===== config.mk =====
export PLATFORM = ihp-sg13g2
export DESIGN_NAME = wash_panel
export DESIGN_NICKNAME = d
export VERILOG_FILES = /design/src/rtl/wash_pkg.sv /design/src/rtl/panel_debounce.sv /design/src/rtl/wash_panel.sv
export SDC_FILE = /design/constraint.sdc
export NUM_CORES = 1
export LEC_CHECK = 0
export ABC_AREA = 1
export ABC_CLOCK_PERIOD_IN_PS = 2000
export CORE_ASPECT_RATIO = 0.8
export CORE_MARGIN = 30
export CORE_UTILIZATION = 61
export DETAILED_ROUTE_END_ITERATION = 7
export DONT_BUFFER_PORTS = 1
export GPL_ROUTABILITY_DRIVEN = 0
export MAX_ROUTING_LAYER = Metal4
export PLACE_DENSITY = 0.83
export SYNTH_ARGS = -nofsm -noshare
export SYNTH_HDL_FRONTEND = slang
export SYNTH_HIERARCHICAL = 1
export SYNTH_SLANG_ARGS = --single-unit

===== constraint.sdc =====
create_clock -name clk -period 2 [get_ports clk]
set_clock_uncertainty 0.1 [all_clocks]
set_input_delay 0.2 -clock clk [delete_from_list [all_inputs] [get_ports clk]]
set_output_delay 0.2 -clock clk [all_outputs]
set_load 0.01 [all_outputs]

===== src/rtl/wash_pkg.sv =====
// wash_pkg: shared state encoding, mode codes and clear-pulse length for wash_panel
package wash_pkg;
  typedef enum logic [1:0] {SEL, RUN, DONE, CLR} state_t;
  localparam logic [1:0] MODE_SPIN  = 2'b00;
  localparam logic [1:0] MODE_SMALL = 2'b01;
  localparam logic [1:0] MODE_MID   = 2'b10;
  localparam logic [1:0] MODE_LARGE = 2'b11;
  localparam int CLR_CYCLES = 2;
endpackage


===== src/rtl/panel_debounce.sv =====
// panel_debounce: 2-FF synchronizer plus counting debouncer emitting a 1-cycle press on accepted rising levels
module panel_debounce #(
  parameter int DB_CYCLES = 2_000_000
) (
  input  logic clk,
  input  logic rst,
  input  logic raw,
  output logic level,
  output logic press
);
  localparam int CW = $clog2(DB_CYCLES + 1);
  logic [1:0] sync;
  logic [CW-1:0] cnt;
  logic armed;
  always_ff @(posedge clk) begin
    sync <= {sync[0], raw};
    if (rst) begin
      cnt   <= '0;
      level <= 1'b0;
      press <= 1'b0;
      armed <= 1'b0;
    end else begin
      press <= 1'b0;
      armed <= armed | ~sync[1];
      if (sync[1] == level) cnt <= '0;
      else if (cnt == CW'(DB_CYCLES - 1)) begin
        cnt   <= '0;
        level <= sync[1];
        press <= sync[1] & armed;
      end else if (cnt != CW'(DB_CYCLES)) cnt <= cnt + 1'b1;
    end
  end
endmodule


===== src/rtl/wash_panel.sv =====
// wash_panel: button-driven mode select / start / pause / completion controller for the washer; WASH_PANEL_BEEP_EN builds the buzzer
module wash_panel import wash_pkg::*; #(
  parameter int DB_CYCLES   = 2_000_000,
  parameter int BEEP_CYCLES = 50_000_000
) (
  input  logic       clk,
  input  logic       rst,
  input  logic       btn_sel,
  input  logic       btn_go,
  input  logic       btn_pause,
  input  logic       nxt,
  output logic [1:0] mode,
  output logic       m_pos,
  output logic       on,
  output logic       wash_rst_n,
  output logic       done_led,
  output logic       buzzer
);
  localparam int CLR_W = (CLR_CYCLES > 1) ? $clog2(CLR_CYCLES) : 1;
  logic [2:0] lvl;
  logic prs_sel, prs_go, prs_pause;
  logic unused_lvl;
  state_t state, state_n;
  logic [1:0] mode_n;
  logic m_pos_n, on_n, done_n, wrn_n;
  logic [CLR_W-1:0] clr_cnt, clr_n;
  panel_debounce #(.DB_CYCLES(DB_CYCLES)) u_sel (.clk(clk), .rst(rst), .raw(btn_sel), .level(lvl[0]), .press(prs_sel));
  panel_debounce #(.DB_CYCLES(DB_CYCLES)) u_go (.clk(clk), .rst(rst), .raw(btn_go), .level(lvl[1]), .press(prs_go));
  panel_debounce #(.DB_CYCLES(DB_CYCLES)) u_pause (.clk(clk), .rst(rst), .raw(btn_pause), .level(lvl[2]), .press(prs_pause));
  assign unused_lvl = ^lvl;
`ifdef WASH_PANEL_BEEP_EN
  localparam int BW = $clog2(BEEP_CYCLES + 1);
  logic [BW-1:0] beep_cnt, beep_n;
  logic bz_n;
  always_ff @(posedge clk) begin
    if (rst) begin
      beep_cnt <= '0;
      buzzer   <= 1'b0;
    end else begin
      beep_cnt <= beep_n;
      buzzer   <= bz_n;
    end
  end
`else
  assign buzzer = 1'b0;
`endif
  always_ff @(posedge clk) begin
    if (rst) begin
      state      <= SEL;
      mode       <= MODE_LARGE;
      m_pos      <= 1'b0;
      on         <= 1'b1;
      done_led   <= 1'b0;
      wash_rst_n <= 1'b0;
      clr_cnt    <= '0;
    end else begin
      state      <= state_n;
      mode       <= mode_n;
      m_pos      <= m_pos_n;
      on         <= on_n;
      done_led   <= done_n;
      wash_rst_n <= wrn_n;
      clr_cnt    <= clr_n;
    end
  end
  always_comb begin
    state_n = state;
    mode_n  = mode;
    m_pos_n = m_pos;
    on_n    = on;
    done_n  = done_led;
    wrn_n   = 1'b1;
    clr_n   = clr_cnt;
`ifdef WASH_PANEL_BEEP_EN
    beep_n  = beep_cnt;
    bz_n    = 1'b0;
`endif
    case (state)
      SEL: begin
        if (prs_go) begin
          state_n = RUN;
          m_pos_n = 1'b1;
        end else if (prs_sel) mode_n = (mode == MODE_LARGE) ? MODE_SPIN : mode + 2'd1;
      end
      RUN: begin
        if (nxt) begin
          state_n = DONE;
          on_n    = 1'b1;
          done_n  = 1'b1;
`ifdef WASH_PANEL_BEEP_EN
          beep_n  = BW'(BEEP_CYCLES);
          bz_n    = 1'b1;
`endif
        end else if (prs_pause) on_n = ~on;
      end
      DONE: begin
`ifdef WASH_PANEL_BEEP_EN
        beep_n = beep_cnt - BW'(beep_cnt != '0);
        bz_n   = (beep_n != '0);
`endif
        if (prs_go) begin
          state_n = CLR;
          m_pos_n = 1'b0;
          done_n  = 1'b0;
          wrn_n   = 1'b0;
          clr_n   = '0;
`ifdef WASH_PANEL_BEEP_EN
          bz_n    = 1'b0;
`endif
        end
      end
      CLR: begin
        if (clr_cnt == CLR_W'(CLR_CYCLES - 1)) state_n = SEL;
        else begin
          clr_n = clr_cnt + 1'b1;
          wrn_n = 1'b0;
        end
      end
      default: state_n = SEL;
    endcase
  end
endmodule


; ---- After elaboration in Yosys (flattened, before gate mapping)
; Index checks and enable logic that the tools add are counted.
; W data, S select, Z words.
[word_totals]
register_bits = 87
input_bits = 6
out_inout_bits = 7
[classes]
addsub = 5
eq_ne = 17
mux = 18
n_bitwise = 17
reduce_logical = 20
[ops]
columns = cell, n
row1 = $add A21 B1 Y21 const B, 3
row2 = $eq A21 B21 Y1 const B, 3
row3 = $ne A21 B21 Y1 const B, 3
row4 = $reduce_or A3 Y1, 6
row5 = $not A1 Y1, 11
row6 = $mux W2, 5
row7 = $reduce_and A2 Y1, 5
row8 = $reduce_and A3 Y1, 3
row9 = $mux W1, 8
row10 = $pmux W1 S2, 4
row11 = $pmux W2 S4, 1
row12 = $reduce_bool A2 Y1, 4
row13 = $eq A2 B2 Y1 const B, 3
row14 = $ne A2 B1 Y1 const B, 2
row15 = $ne A2 B2 Y1 const B, 2
row16 = $reduce_and A4 Y1, 1
row17 = $and A1 B1 Y1, 3
row18 = $eq A1 B1 Y1, 3
row19 = $or A1 B1 Y1, 3
row20 = $add A2 B1 Y2 const B, 1
row21 = $eq A2 B1 Y1 const B, 1
row22 = $logic_not A2 Y1, 1
row23 = $add A1 B1 Y1 const B, 1

; ---- Logic depth before layout (Yosys ltp)
; Gate-level depths: netlist (run 1).
[logic_depth]
ltp_word = 3
depth_mapped = 10

; ---- By module
; Netlist (run 1), hierarchy kept.
[by_module_without_submodules]
columns = module, instances, cells_per_inst, area_each_um2, seq_area_each_um2
row1 = panel_debounce, 3, 133, 2159.1, 1273.7
row2 = wash_panel, 1, 52, 802.0, 440.9

; ---- Worst setup path after synthesis (run 1)
; No wires, ideal clock.
[synth_timing]
kind = flip-flop to flip-flop
start = register u_go.cnt[0]
end = register u_go.cnt[20]
setup_time_ns = 0.119
arrival_ns = 1.400
setup_slack_ns = 0.381
stages_incl_launch_ff = 10
synth_period_minus_slack_ns = 1.619
path_cell_list = dfrbpq_1 -> nand3_1 -> nor3_2 -> nand4_1 -> nor3_2 -> nand4_1 -> nor3_2 -> nand3_1 -> nand2b_2 -> nor2b_2
[synth_via]
elab_chain_cells = 2
elab_cells_between_ends = 4
classes_between = add/sub (1) / eq/ne (2) / reduce/logical (1)
[synth_lines]
columns = item, line
row1 = start: declaration, panel_debounce.sv:13  ; logic [CW-1:0] cnt;
row2 = start signal: assignment, panel_debounce.sv:30  ; end else if (cnt != CW'(DB_CYCLES)) cnt <= cnt + 1'b1;
row3 = "parallel branches: the longest is 2 deep, another holds $add A21 B1 Y21", -
; Several ways; the timed one is not identified.
; A chain may end at the register's enable or synchronous reset.

; ---- Final worst setup path (run 1)
[layout_timing]
start = register u_sel.cnt[2]
end = register u_sel.cnt[20]
[layout_via]
elab_chain_cells = 2
elab_cells_between_ends = 4
classes_between = add/sub (1) / eq/ne (2) / reduce/logical (1)
[layout_lines]
columns = item, line
row1 = start: declaration, panel_debounce.sv:13
row2 = start signal: assignment, panel_debounce.sv:30
row3 = "parallel branches: the longest is 2 deep, another holds $add A21 B1 Y21", -
; Several ways; the timed one is not identified.

==> reports/summary.md, run 1 <==
The floorplan has 25 rows. The number of inserted diodes is 0, and the detailed-route wire length per cell is 17.2 microns. In this run the vertical extent of the chip is 158 microns.

Each instance of the synthesized netlist takes up on average 16.1 sq um. For this run the aggregate overflow at the end of global routing stands at 0. For the max-fanout violation count, the log shows 1.

Clock-pin slew was measured on the worst setup and hold paths at 30 ps. The instance count on the critical path works out to 10. Dividing total power by cell area gives a power density of 410 nW/um^2. The aggregate global-route resource usage is 6.71%. Among all flip-flop cells after synthesis, the most frequent one is dfrbpq_1.

On the final layout, the worst hold slack is 47.0 ps. At the later pin of the worst-skew pair, clock insertion delay measures 340 ps. By area the synthesized netlist is led by dfrbpq_1 59%, nor3_1 8.1%, nor2_1 7.9%. On the critical path, the stage with the largest delay is an instance of nand4_1.

The family with the most delay on the worst path is simple AND/OR/NAND/NOR gates. The utilization after layout was 73.6%. The tools report the warning count from the yosys run as 6. Counting instances in the post-synthesis netlist gives the leading cell types as 87 x dfrbpq_1, 79 x nor2_1, 72 x inv_1, 65 x nor3_1, 34 x nand2_1. The max-slew headroom at the worst pin is 90.1%. The smallest clock period supported by the final layout is computed as 1910 ps. The maximum root-to-sink buffer count is 2, and the slew at the pin closest to its max-slew limit is 247 ps. For the post-synthesis sequential area ratio, the log shows 58.5%.

The initial cell density of the core is 63.4%, and the share of the synthesized area in the top cell type is 58.5%. The delay of the slowest critical-path stage was 240 ps. In this run, the number of DRC markers left after iteration 0 of detailed routing was 136. dfrbpq_1 is the most common cell in the netlist.

Synthesis inferred 87 register bits. The run finished, with violations left. Summing all placed instances gives a cell area of 7880 sq um. The synthesized netlist occupies a cell area of 7280 sq um. Counting the buffers created by CTS gives 17. The critical path ends at u_sel/cnt[20]. Number of antenna violations at the first check in global routing: 0. In this design, the critical path's most frequently occurring cell is nor3_2.

For this run, the detailed router's first-pass iteration total came to 4. Once detail routing completed, the nets flagged for antenna violations numbered 0. The run gives 3,069 as the number of global-route vias before repair.

The run gives 0 as the number of pins with negative max-slew slack in the final report. The number of hold-slack violations in the final timing report was 0; the final standard cell count with taps included and fillers excluded was 571. The net count of the finished layout is 570. Of all cell types, the one taking the most synthesized area is dfrbpq_1. Summing internal, switching and leakage power gives 3.47 mW. For the wire length of the first global-routing pass, the log shows 16,400 microns. Synthesis handed over a netlist of 451 instances. Cell count of the worst reg-to-reg path: 10. The most critical setup path has its startpoint at u_sel/cnt[2]. The via count of the routed design is 3,077.

The critical path is of the reg -> reg type. The critical path capture point type was a flip-flop. Entering global routing, the biggest net connects 17 pins.

The worst hold path belongs to the class in -> reg. Buffers placed on the I/O ports in this run total 0. STA classifies the critical path startpoint as a flip-flop. The count of buffering cells on the critical path with inverters included is 1. The full die area was 28,700 sq um.

TritonCTS built the clock tree. The flow inserted 0 tap cells. The total number of clock tree sinks is 87.

In this run the standard cell core region covers 11,500 sq um. The run gives 9830 microns as the final wirelength. Data on the critical path is required at its endpoint by 2120 ps.

The final reports fail on max-fanout violations. The CTS H-tree depth came out at 4. Share of layout cells above drive strength 1: 8.93%.

Maximum operating frequency: 0.524 GHz. The endpoint identified for the worst register-to-register timing path is u_sel/cnt[20]. Cell at the root of the clock tree: buf_4.

The endpoint arrival time on the critical path is 2030 ps. In this run, placement finished with an instance count of 534. Setup violations remaining at the end of the flow were counted as 0.

The startpoint of the most critical register-to-register path was u_sel/cnt[2]. In this run the static leakage power is 226 nW. Traced cell by cell, the critical path runs through nand3_1 -> nor3_2 -> nand4_1 -> nor3_2 -> nand4_1 -> buf_2 -> nor3_2 -> nand3_1 -> nand2b_2 -> nor2b_2. The count of unique library cells instantiated by Yosys was 25. In this run the worst path has a maximum fanout of 5.

VDD sags by at most 0.00590 V. The die width is 182 microns. The worst register-to-register path has a setup slack of 90 ps. The DRC violations left is 0, and the via count normalized by instance count is 5.39. The worst path uses 95.3% of the clock period.

The tools report the number of placed I/O pins as 13. Once layout is done, the placed cells without fillers occupy 8450 sq um. Across the run, the number of max-cap violations was 0.

Compared with the post-synthesis result, the final layout area differs by 16.1%. The sum of net half-perimeters after detailed placement is 7420 microns.
registers in the layout, indices dropped and copies added (netlist names), 2 cells and up:
register,flops
u_pause/sync,2
mode,2
u_pause/cnt,21
u_go/sync,2
u_sel/cnt,21
u_sel/sync,2
state,2
u_go/cnt,21
how the worst min path moves through the flow:
stage,slack (ps),from,cells past startpoint,endpoint
5_1_grt,30,nxt,4,on
3_5_place_dp,90,u_pause/sync[0],0,u_pause/sync[1]
4_1_cts,20,nxt,4,on
3_3_place_gp,90,u_pause/sync[0],0,u_pause/sync[1]
2_1_floorplan,80,u_go/sync[0],0,u_go/sync[1]
6_report,50,nxt,4,on
routing by layer:
layer	wire [microns]	GRT usage, %	vias up
Metal5	0	-	-
Metal4	322	0.0473	0
Metal3	4200	7.49	70
Metal2	5310	12.3	1326
Metal1	-	-	1681
report_power, final:
group          total, mW  switching, mW  internal (mW)
Clock               1.04          0.428          0.616
Combinational     0.0575         0.0441         0.0133
Sequential          2.36        0.00637           2.36
stage by stage:
step	setup WS, ps	TNS, ps
after floorplan	381	0
after global placement	224	0
after CTS	120	0
after global routing	-15.5	-15.5
final	93.1	0
after detailed placement	141	0
cells by family after synthesis:
kind of cell | count (synthesis) | share of synthesized area (%)
and+or+nand+nor | 254 | 31.2
DFF | 87 | 58.5
xor gates and xnor gates | 5 | 0.997
other | 5 | 0.499
buffers and inverters | 82 | 6.48
AOI/OAI and AO/OA | 18 | 2.24
placed cells by master, fill, tap and decap left out:
cell type / count
dfrbpq_1: 87
tiehi: 87
inv_1: 81
nor2_1: 79
nor3_1: 65
nand2_1: 34
nand4_1: 16
buf_8: 16
nand3_1: 13
nor4_1: 12
buf_1: 11
o21ai_1: 10
nor3_2: 9
a21oi_1: 8
nor2_2: 7
nor2b_2: 6
dlygate4sd3_1: 5
nand2_2: 4
nor2b_1: 4
xnor2_1: 3
nand2b_2: 3
inv_4: 2
xor2_1: 2
buf_2: 2
inv_2: 1
and2_1: 1
nand2b_1: 1
tielo: 1
buf_4: 1
worst min-delay path, cell delays in order:
cell and delay, ps:
inv_1 40, nor2_2 90, nor3_1 60, nand2_1 30
repair_timing:
action / 4_1_cts / 5_1_grt
setup endpoints to repair: 0 / 5
hold buffers: 5 / 0
setup buffers: 0 / 4
gates resized for setup: 0 / 0
hold endpoints to repair: 27 / 0
layout make-up:
cell class | count | area (sq um)
repair buffers | 18 | 180
clock inverters | 9 | 49.0
tie cells | 88 | 639
clock buffers | 17 | 392
fillers | 523 | 3020
multi-input cells | 277 | 2510
flip-flops and latches | 87 | 4260
inverters | 75 | 421
No activity file was read; power rests on OpenSTA's default activity.
==> run 2: changes to the inputs <==
--- a/config.mk
+++ b/config.mk
@@ -15,6 +15,7 @@
 export GPL_ROUTABILITY_DRIVEN = 0
 export MAX_ROUTING_LAYER = Metal4
 export PLACE_DENSITY = 0.83
+export REMOVE_ABC_BUFFERS = 1
 export SYNTH_ARGS = -nofsm -noshare
 export SYNTH_HDL_FRONTEND = slang
 export SYNTH_HIERARCHICAL = 1
==> run 2 against run 1 <==
Against the previous run: the flow still finishes with violations (max-fanout violations); clock power barely moved; setup slack better by 44 ps; utilization grew 0.11 points; wire length rose by 1.6%; worst hold slack lost 36 ps; non-clock buffer count rose by 1; sequential share of layout area fell by 0.076 points; critical path depth did not move; flip-flop and latch count unchanged; global-route usage is 0.062 points higher.
==> reports/summary.md, run 2 (synthesis gave the netlist of run 1 again) <==
The logs give 17 (unchanged) for the number of buffers created by CTS and 226 nW (+0.11%) for the cell leakage power. The clock period minus final worst setup slack came out at 1860 ps (-43.7 ps). The tools report the total of max-cap violations as 0 (unchanged). The tools report the DRC violation total after the first TritonRoute iteration as 187 (+38%). The tools report the critical path capture point type as a flip-flop. The detailed-route wire length per cell is 17.5 microns (+1.4%), and the max-fanout violation count is 1 (unchanged).

The logs give 63.4% (unchanged) for the initial cell density of the core and 0 (unchanged) for the number of inserted diodes. The checks that failed: max-fanout violations. The clock latency reported for the late side of the worst-skew pair was 330 ps (about the same); the share of layout cells above drive strength 1 was 8.92% (-0.016 points). The combined flip-flop and latch cell area is 4260 sq um (unchanged), and the largest fanout on the critical path is 5 (unchanged).

By startpoint and endpoint, the worst setup path is classified as reg -> reg. For the total number of clock tree sinks, the log shows 87 (unchanged). The tapcell count is 0 (unchanged).

The number of placed I/O pins was 13 (unchanged); the aggregate global-route resource usage was 6.77% (+0.062 points). The DRC violations left is 0 (unchanged). The flow ran to the end, but the final reports show violations. The count of TritonRoute iterations in the first routing pass is 4 (unchanged).

The tools report the utilization after layout as 73.8% (+0.11 points). The worst hold slack after final layout was 11.1 ps (-35.9 ps). Setup repair after global routing could not meet its margin everywhere.

Die width: 182 microns (unchanged). The register-to-register setup slack came out at 140 ps (+40 ps). Area after detailed placement: 7880 sq um (unchanged).

The maximum operating frequency is 0.537 GHz (+2.3%), and the slew at the pin closest to its max-slew limit is 306 ps (+58.2 ps). The number of antenna violations at the first check in global routing is 0 (unchanged), and the maximum root-to-sink buffer count is 2 (unchanged). For the number of global-route vias before repair, the log shows 2,999 (-2.3%).

The run gives 0.00334 V (-43%) as the peak ir drop on the vdd network. The tightest min-delay check is of the in -> reg type. The clock transition at the register clock pins on the worst setup and hold paths after CTS is 30 ps (about the same), and the via count of the routed design is 3,043 (-1.1%). The power per cell area is 409 nW/um^2 (-0.22%). Core region area: 11,500 sq um (unchanged). The run gives 571 (+0.18%) as the number of nets at the end of the flow. The aggregate global routing overflow was 0 (unchanged). Number of buffers inserted by port buffering: 0 (unchanged). TritonCTS built the clock tree. The cell area after layout is 8460 sq um (+0.15%). The via count normalized by instance count works out to 5.32 (-1.3%).

The largest registers in the layout are u_go/cnt (21), u_pause/cnt (21), u_sel/cnt (21). The run gives 1980 ps (-50 ps) as the endpoint arrival time on the critical path. The worst setup path is launched from a flip-flop. For the number of hold-slack violations in the final timing report, the log shows 0 (unchanged).

The tools report the number of nets still failing antenna checks after routing as 0 (unchanged). For the total of endpoints with negative setup slack in the final report, the log shows 0 (unchanged). The run gives 2110 ps (about the same) as the worst endpoint required time. The sum of net half-perimeters after detailed placement was 7620 microns (+2.7%). The library cells used most frequently in the layout, excluding fill and tap cells, are 87 x dfrbpq_1, 87 x tiehi, 81 x inv_1. The wire length of the first global-routing pass is 16,600 microns (+1.5%), and the relative area change from synthesis to final layout is 16.3%. The full die area was 28,700 sq um (unchanged); the number of pins with negative max-slew slack in the final report was 0 (unchanged).

The post-route clock period utilization is 93.2% (-2.2 points), and the area of the multi-input gates is 2510 sq um (unchanged). The tools report the cell at the root of the clock tree as buf_4. The pin count of the biggest net entering global routing came out at 17 (unchanged). The tools report the max-slew headroom at the worst pin as 87.8% (-2.3 points). The final wirelength is 9990 microns (+1.6%). The vertical extent of the die came out at 158 microns (unchanged). For the fill cell instance count of the final layout, the log shows 512 (-2.1%). Final standard cell count with taps included and fillers excluded: 572 (+0.18%).

The run gives 25 (unchanged) as the number of cell rows. The tools report the CTS H-tree depth as 4 (unchanged). The run gives 534 (unchanged) as the instance count after placement with tap cells included.
## run 2: area by class of cell
type	instances	area share (%)
clock buffers	17	4.63
clock inverters	9	0.579
inverters	75	4.97
multi-input cells	277	29.6
flip-flops and latches	87	50.4
tie cells	88	7.55
repair buffers	19	2.27
## run 2: per-layer routing
metal / up-vias / GRT usage (%) / wire, microns
Metal1: 1676 / - / -
Metal5: - / - / 0
Metal2: 1301 / 12.0 / 5430
Metal4: 0 / 0 / 262
Metal3: 66 / 7.91 / 4300
## run 2: worst paths after layout
| path | to | depth (start not counted) | from |
|---|---|---|---|
| worst min-delay path | u_pause/cnt[3] | 3 | rst |
| worst max-delay path | u_sel/cnt[20] | 10 | u_sel/cnt[0] |
| worst max register to register | u_sel/cnt[20] | 10 | u_sel/cnt[0] |
| worst min register to register | u_sel/sync[1] | 0 | u_sel/sync[0] |
## run 2: per-stage QoR
stage | setup TNS (ps) | total power [mW] | setup slack (ps)
4_1_cts | 0 | 3.48 | 67.8
6_report | 0 | 3.46 | 137
5_1_grt | -17.8 | 3.56 | -17.8
3_3_place_gp | 0 | 2.43 | 231
2_1_floorplan | 0 | 2.42 | 381
3_5_place_dp | 0 | 2.43 | 72.2
## run 2: where the power goes
| group | switching, mW | internal [mW] |
|---|---|---|
| Clock | 0.427 | 0.616 |
| Sequential | 0.00660 | 2.36 |
| Combinational | 0.0436 | 0.0134 |
## run 2: critical path, stage by stage (launching register included)
cell and delay [ps]:
dfrbpq_1 210, nand3_1 200, nor3_2 190, nand4_1 210, nor3_2 160, nand4_1 130, buf_2 120, nor3_2 140
nand3_1 150, nand2b_2 50, nor2b_2 90
## run 2: timing repair
item | 4_1_cts | 5_1_grt
gates resized for setup | 0 | 0
hold buffers | 5 | 0
setup buffers | 0 | 5
hold endpoints to repair | 21 | 0
setup endpoints to repair | 0 | 10
==> run 3: changes to the inputs <==
--- a/config.mk
+++ b/config.mk
@@ -7,9 +7,11 @@
 export LEC_CHECK = 0
 export ABC_AREA = 1
 export ABC_CLOCK_PERIOD_IN_PS = 2000
+export CELL_PAD_IN_SITES_DETAIL_PLACEMENT = 1
+export CELL_PAD_IN_SITES_GLOBAL_PLACEMENT = 2
 export CORE_ASPECT_RATIO = 0.8
 export CORE_MARGIN = 30
-export CORE_UTILIZATION = 61
+export CORE_UTILIZATION = 42
 export DETAILED_ROUTE_END_ITERATION = 7
 export DONT_BUFFER_PORTS = 1
 export GPL_ROUTABILITY_DRIVEN = 0
==> run 3 against run 2 <==
Against the previous run: the flow still finishes with violations (max-fanout violations); global-route usage decreased by 0.79 points; cell count increased by 0.17%; first-iteration DRC count decreased by 35%; critical path type unchanged; critical endpoint is now u_pause/cnt[20].
==> reports/summary.md, run 3 (synthesis gave the netlist of run 1 again) <==
The max-fanout violation count is 1 (unchanged), and the wire length of the first global-routing pass is 18,800 microns (+13%). By startpoint and endpoint, the worst setup path is classified as reg -> reg. The logs give 300 ps (-30 ps) for the clock latency reported for the late side of the worst-skew pair and 0 (unchanged) for the number of inserted diodes. The run gives 11,200 microns (+12%) as the final wirelength. The endpoint of the worst register-to-register path is u_pause/cnt[20].

The number of buffers created by CTS is 17 (unchanged), and the post-route clock period utilization is 91.6% (-1.6 points). The power per cell area was 475 nW/um^2 (+16%). The cell leakage power is 511 nW (+130%). The run gives 0 (unchanged) as the number of hold-slack violations in the final timing report. The critical path goes through nand3_1 -> nor3_2 -> nand4_1 -> nor3_2 -> nand4_1 -> buf_2 -> nor3_2 -> nand3_1 -> nand2b_2 -> nor2b_2. The logs give 2080 ps (-30 ps) for the worst endpoint required time and 0.00411 V (+23%) for the peak ir drop on the vdd network. The total number of clock tree sinks came out at 87 (unchanged).

Clock transition at the register clock pins on the worst setup and hold paths after CTS: 30 ps (about the same). The number of cell rows was 31 (+24%); the worst hold slack after final layout was 19.6 ps (+8.56 ps). TritonCTS built the clock tree. The relative area change from synthesis to final layout came out at 21.1%. The tools report the core region area as 17,200 sq um (+50%). The delay of the slowest critical-path stage works out to 240 ps (+30 ps). Total power of the final layout: 4.19 mW (+21%). The flow ran to the end, but the final reports show violations. The number of pins with negative max-slew slack in the final report is 0 (unchanged). The DRC violations left came out at 0 (unchanged).

Via count normalized by instance count: 5.20 (-2.2%). The count of TritonRoute iterations in the first routing pass is 4 (unchanged). The tools report the maximum operating frequency as 0.546 GHz (+1.7%). The instance count after placement with tap cells included was 539 (+0.94%); the number of buffers inserted by port buffering was 0 (unchanged).

The logs give 42.3% (-21 points) for the initial cell density of the core and 4 (unchanged) for the CTS H-tree depth. The detailed-route wire length per cell works out to 19.6 microns (+12%). The origin of the worst min-delay path was nxt. The number of nets at the end of the flow came out at 572 (+0.18%). The count of buffering cells on the critical path with inverters included came out at 1 (unchanged). For the number of antenna violations at the first check in global routing, the log shows 0 (unchanged). The run gives 8350 microns (+9.5%) as the sum of net half-perimeters after detailed placement. Among the stages of the critical path, the cell type that occurs most often is nor3_2. For the total of endpoints with negative setup slack in the final report, the log shows 0 (unchanged). Type of the worst min-delay path: in -> reg.

In the final layout, the registers with the most flip-flops are u_go/cnt (21), u_pause/cnt (21), u_sel/cnt (21). The largest fanout on the critical path was 4 (-1); the count of instances resized after the clock tree is built was 0 (unchanged). For the number of global-route vias before repair, the log shows 3,267 (+8.9%).

Leaving out fill and tap cells, the most frequent cells in the layout are 87 x dfrbpq_1, 87 x tiehi, 81 x inv_1. For the total of max-cap violations, the log shows 0 (unchanged). The register-to-register setup slack was 170 ps (+30 ps); the slew at the pin closest to its max-slew limit was 281 ps (-24.6 ps). The tools report the full die area as 36,800 sq um (+28%). Critical path capture point type: a flip-flop. The checks that failed: max-fanout violations. The max-slew headroom at the worst pin is 88.8% (+0.98 points).

The die width is 207 microns (+14%). The tools report the number of placed I/O pins as 13 (unchanged). The final standard cell count with taps included and fillers excluded was 573 (+0.17%); the endpoint arrival time on the critical path was 1910 ps (-70 ps). For the DRC violation total after the first TritonRoute iteration, the log shows 122 (-35%). The worst register-to-register path begins at u_pause/cnt[0].

The cell count of the worst reg-to-reg path is 10 (unchanged), and the pin count of the biggest net entering global routing is 17 (unchanged). The maximum root-to-sink buffer count is 2 (unchanged). Among cell families on the critical path, the largest total delay comes from simple AND/OR/NAND/NOR gates.

The via count of the routed design came out at 2,980 (-2.1%). The cell at the root of the clock tree was buf_8. Tapcell count: 0 (unchanged). The tools report the type of origin of the critical path as a flip-flop. The run gives 0 (unchanged) as the number of nets still failing antenna checks after routing. Among all stages on the critical path, the largest delay is contributed by nand4_1.

For the aggregate global-route resource usage, the log shows 5.98% (-0.79 points). The share of layout cells above drive strength 1 was 8.90% (-0.016 points). For hold timing, the worst endpoint is done_led. The run gives 0 (unchanged) as the aggregate global routing overflow. The hold path depth was 4 (+1); the setup TNS was 0 ps (unchanged). The vertical extent of the die came out at 178 microns (+13%). The clock period minus final worst setup slack works out to 1830 ps (-31.5 ps).
## run 3: cell types whose count changed in the layout (fill, tap and decap cells not counted)
| cell | delta |
|---|---|
| buf_16 | +16 |
| buf_1 | +2 |
| buf_2 | +1 |
| buf_8 | -15 |
| buf_4 | -2 |
| dlygate4sd3_1 | -1 |
## run 3: tightest hold or removal path, delay by kind of cell
family                 cells  cell delay, ps
AND/OR/NAND/NOR            2              80
AO/OA/AOI/OAI              1              50
buffers and inverters      1              40
## run 3: layer usage
metal / vias up / global-route usage, % / wire length [microns]
Metal4: 0 / 0 / 144
Metal5: - / - / 0
Metal2: 1279 / 10.8 / 6200
Metal3: 25 / 6.90 / 4880
Metal1: 1676 / - / -
## run 3: worst max-delay path by stage
stage                           end  slack (ps)      startpoint  cells past startpoint
floorplan              u_go/cnt[20]         380     u_go/cnt[0]                      9
global placement       u_go/cnt[20]         250     u_go/cnt[2]                      9
detailed placement  u_pause/cnt[20]         120  u_pause/cnt[2]                      9
CTS                 u_pause/cnt[20]          90  u_pause/cnt[2]                      9
global route          u_sel/cnt[20]         -30    u_sel/cnt[5]                     10
finish              u_pause/cnt[20]         170  u_pause/cnt[0]                     10
## run 3: what timing repair did
| item | in CTS | in global routing |
|---|---|---|
| hold buffers | 4 | 0 |
| hold endpoints to repair | 21 | 0 |
| endpoints found under the setup margin | 0 | 4 |
| setup buffers | 0 | 3 |
## run 3: cell type report
type                    instances  area (sq um)
inverters                      75           421
flip-flops and latches         87          4260
repair buffers                 20           185
clock buffers                  17           749
clock inverters                 9          49.0
tie cells                      88           639
multi-input cells             277          2510
fillers                      1168          8400
## run 3: through the flow
stage | instance area [sq um] | utilization, % | setup WS [ps]
finish | 8810 | 51.2 | 168
detailed placement | 7920 | 46.0 | 115
global route | 8810 | 51.2 | -31.5
global placement | 7920 | 46.0 | 251
floorplan | 7830 | - | 381
CTS | 8780 | 51.0 | 85.9
## run 3: report_power, final
group          internal, mW  switching [mW]  total (mW)
combinational        0.0136          0.0445      0.0582
sequential             2.36         0.00640        2.37
clock                  1.21           0.551        1.76
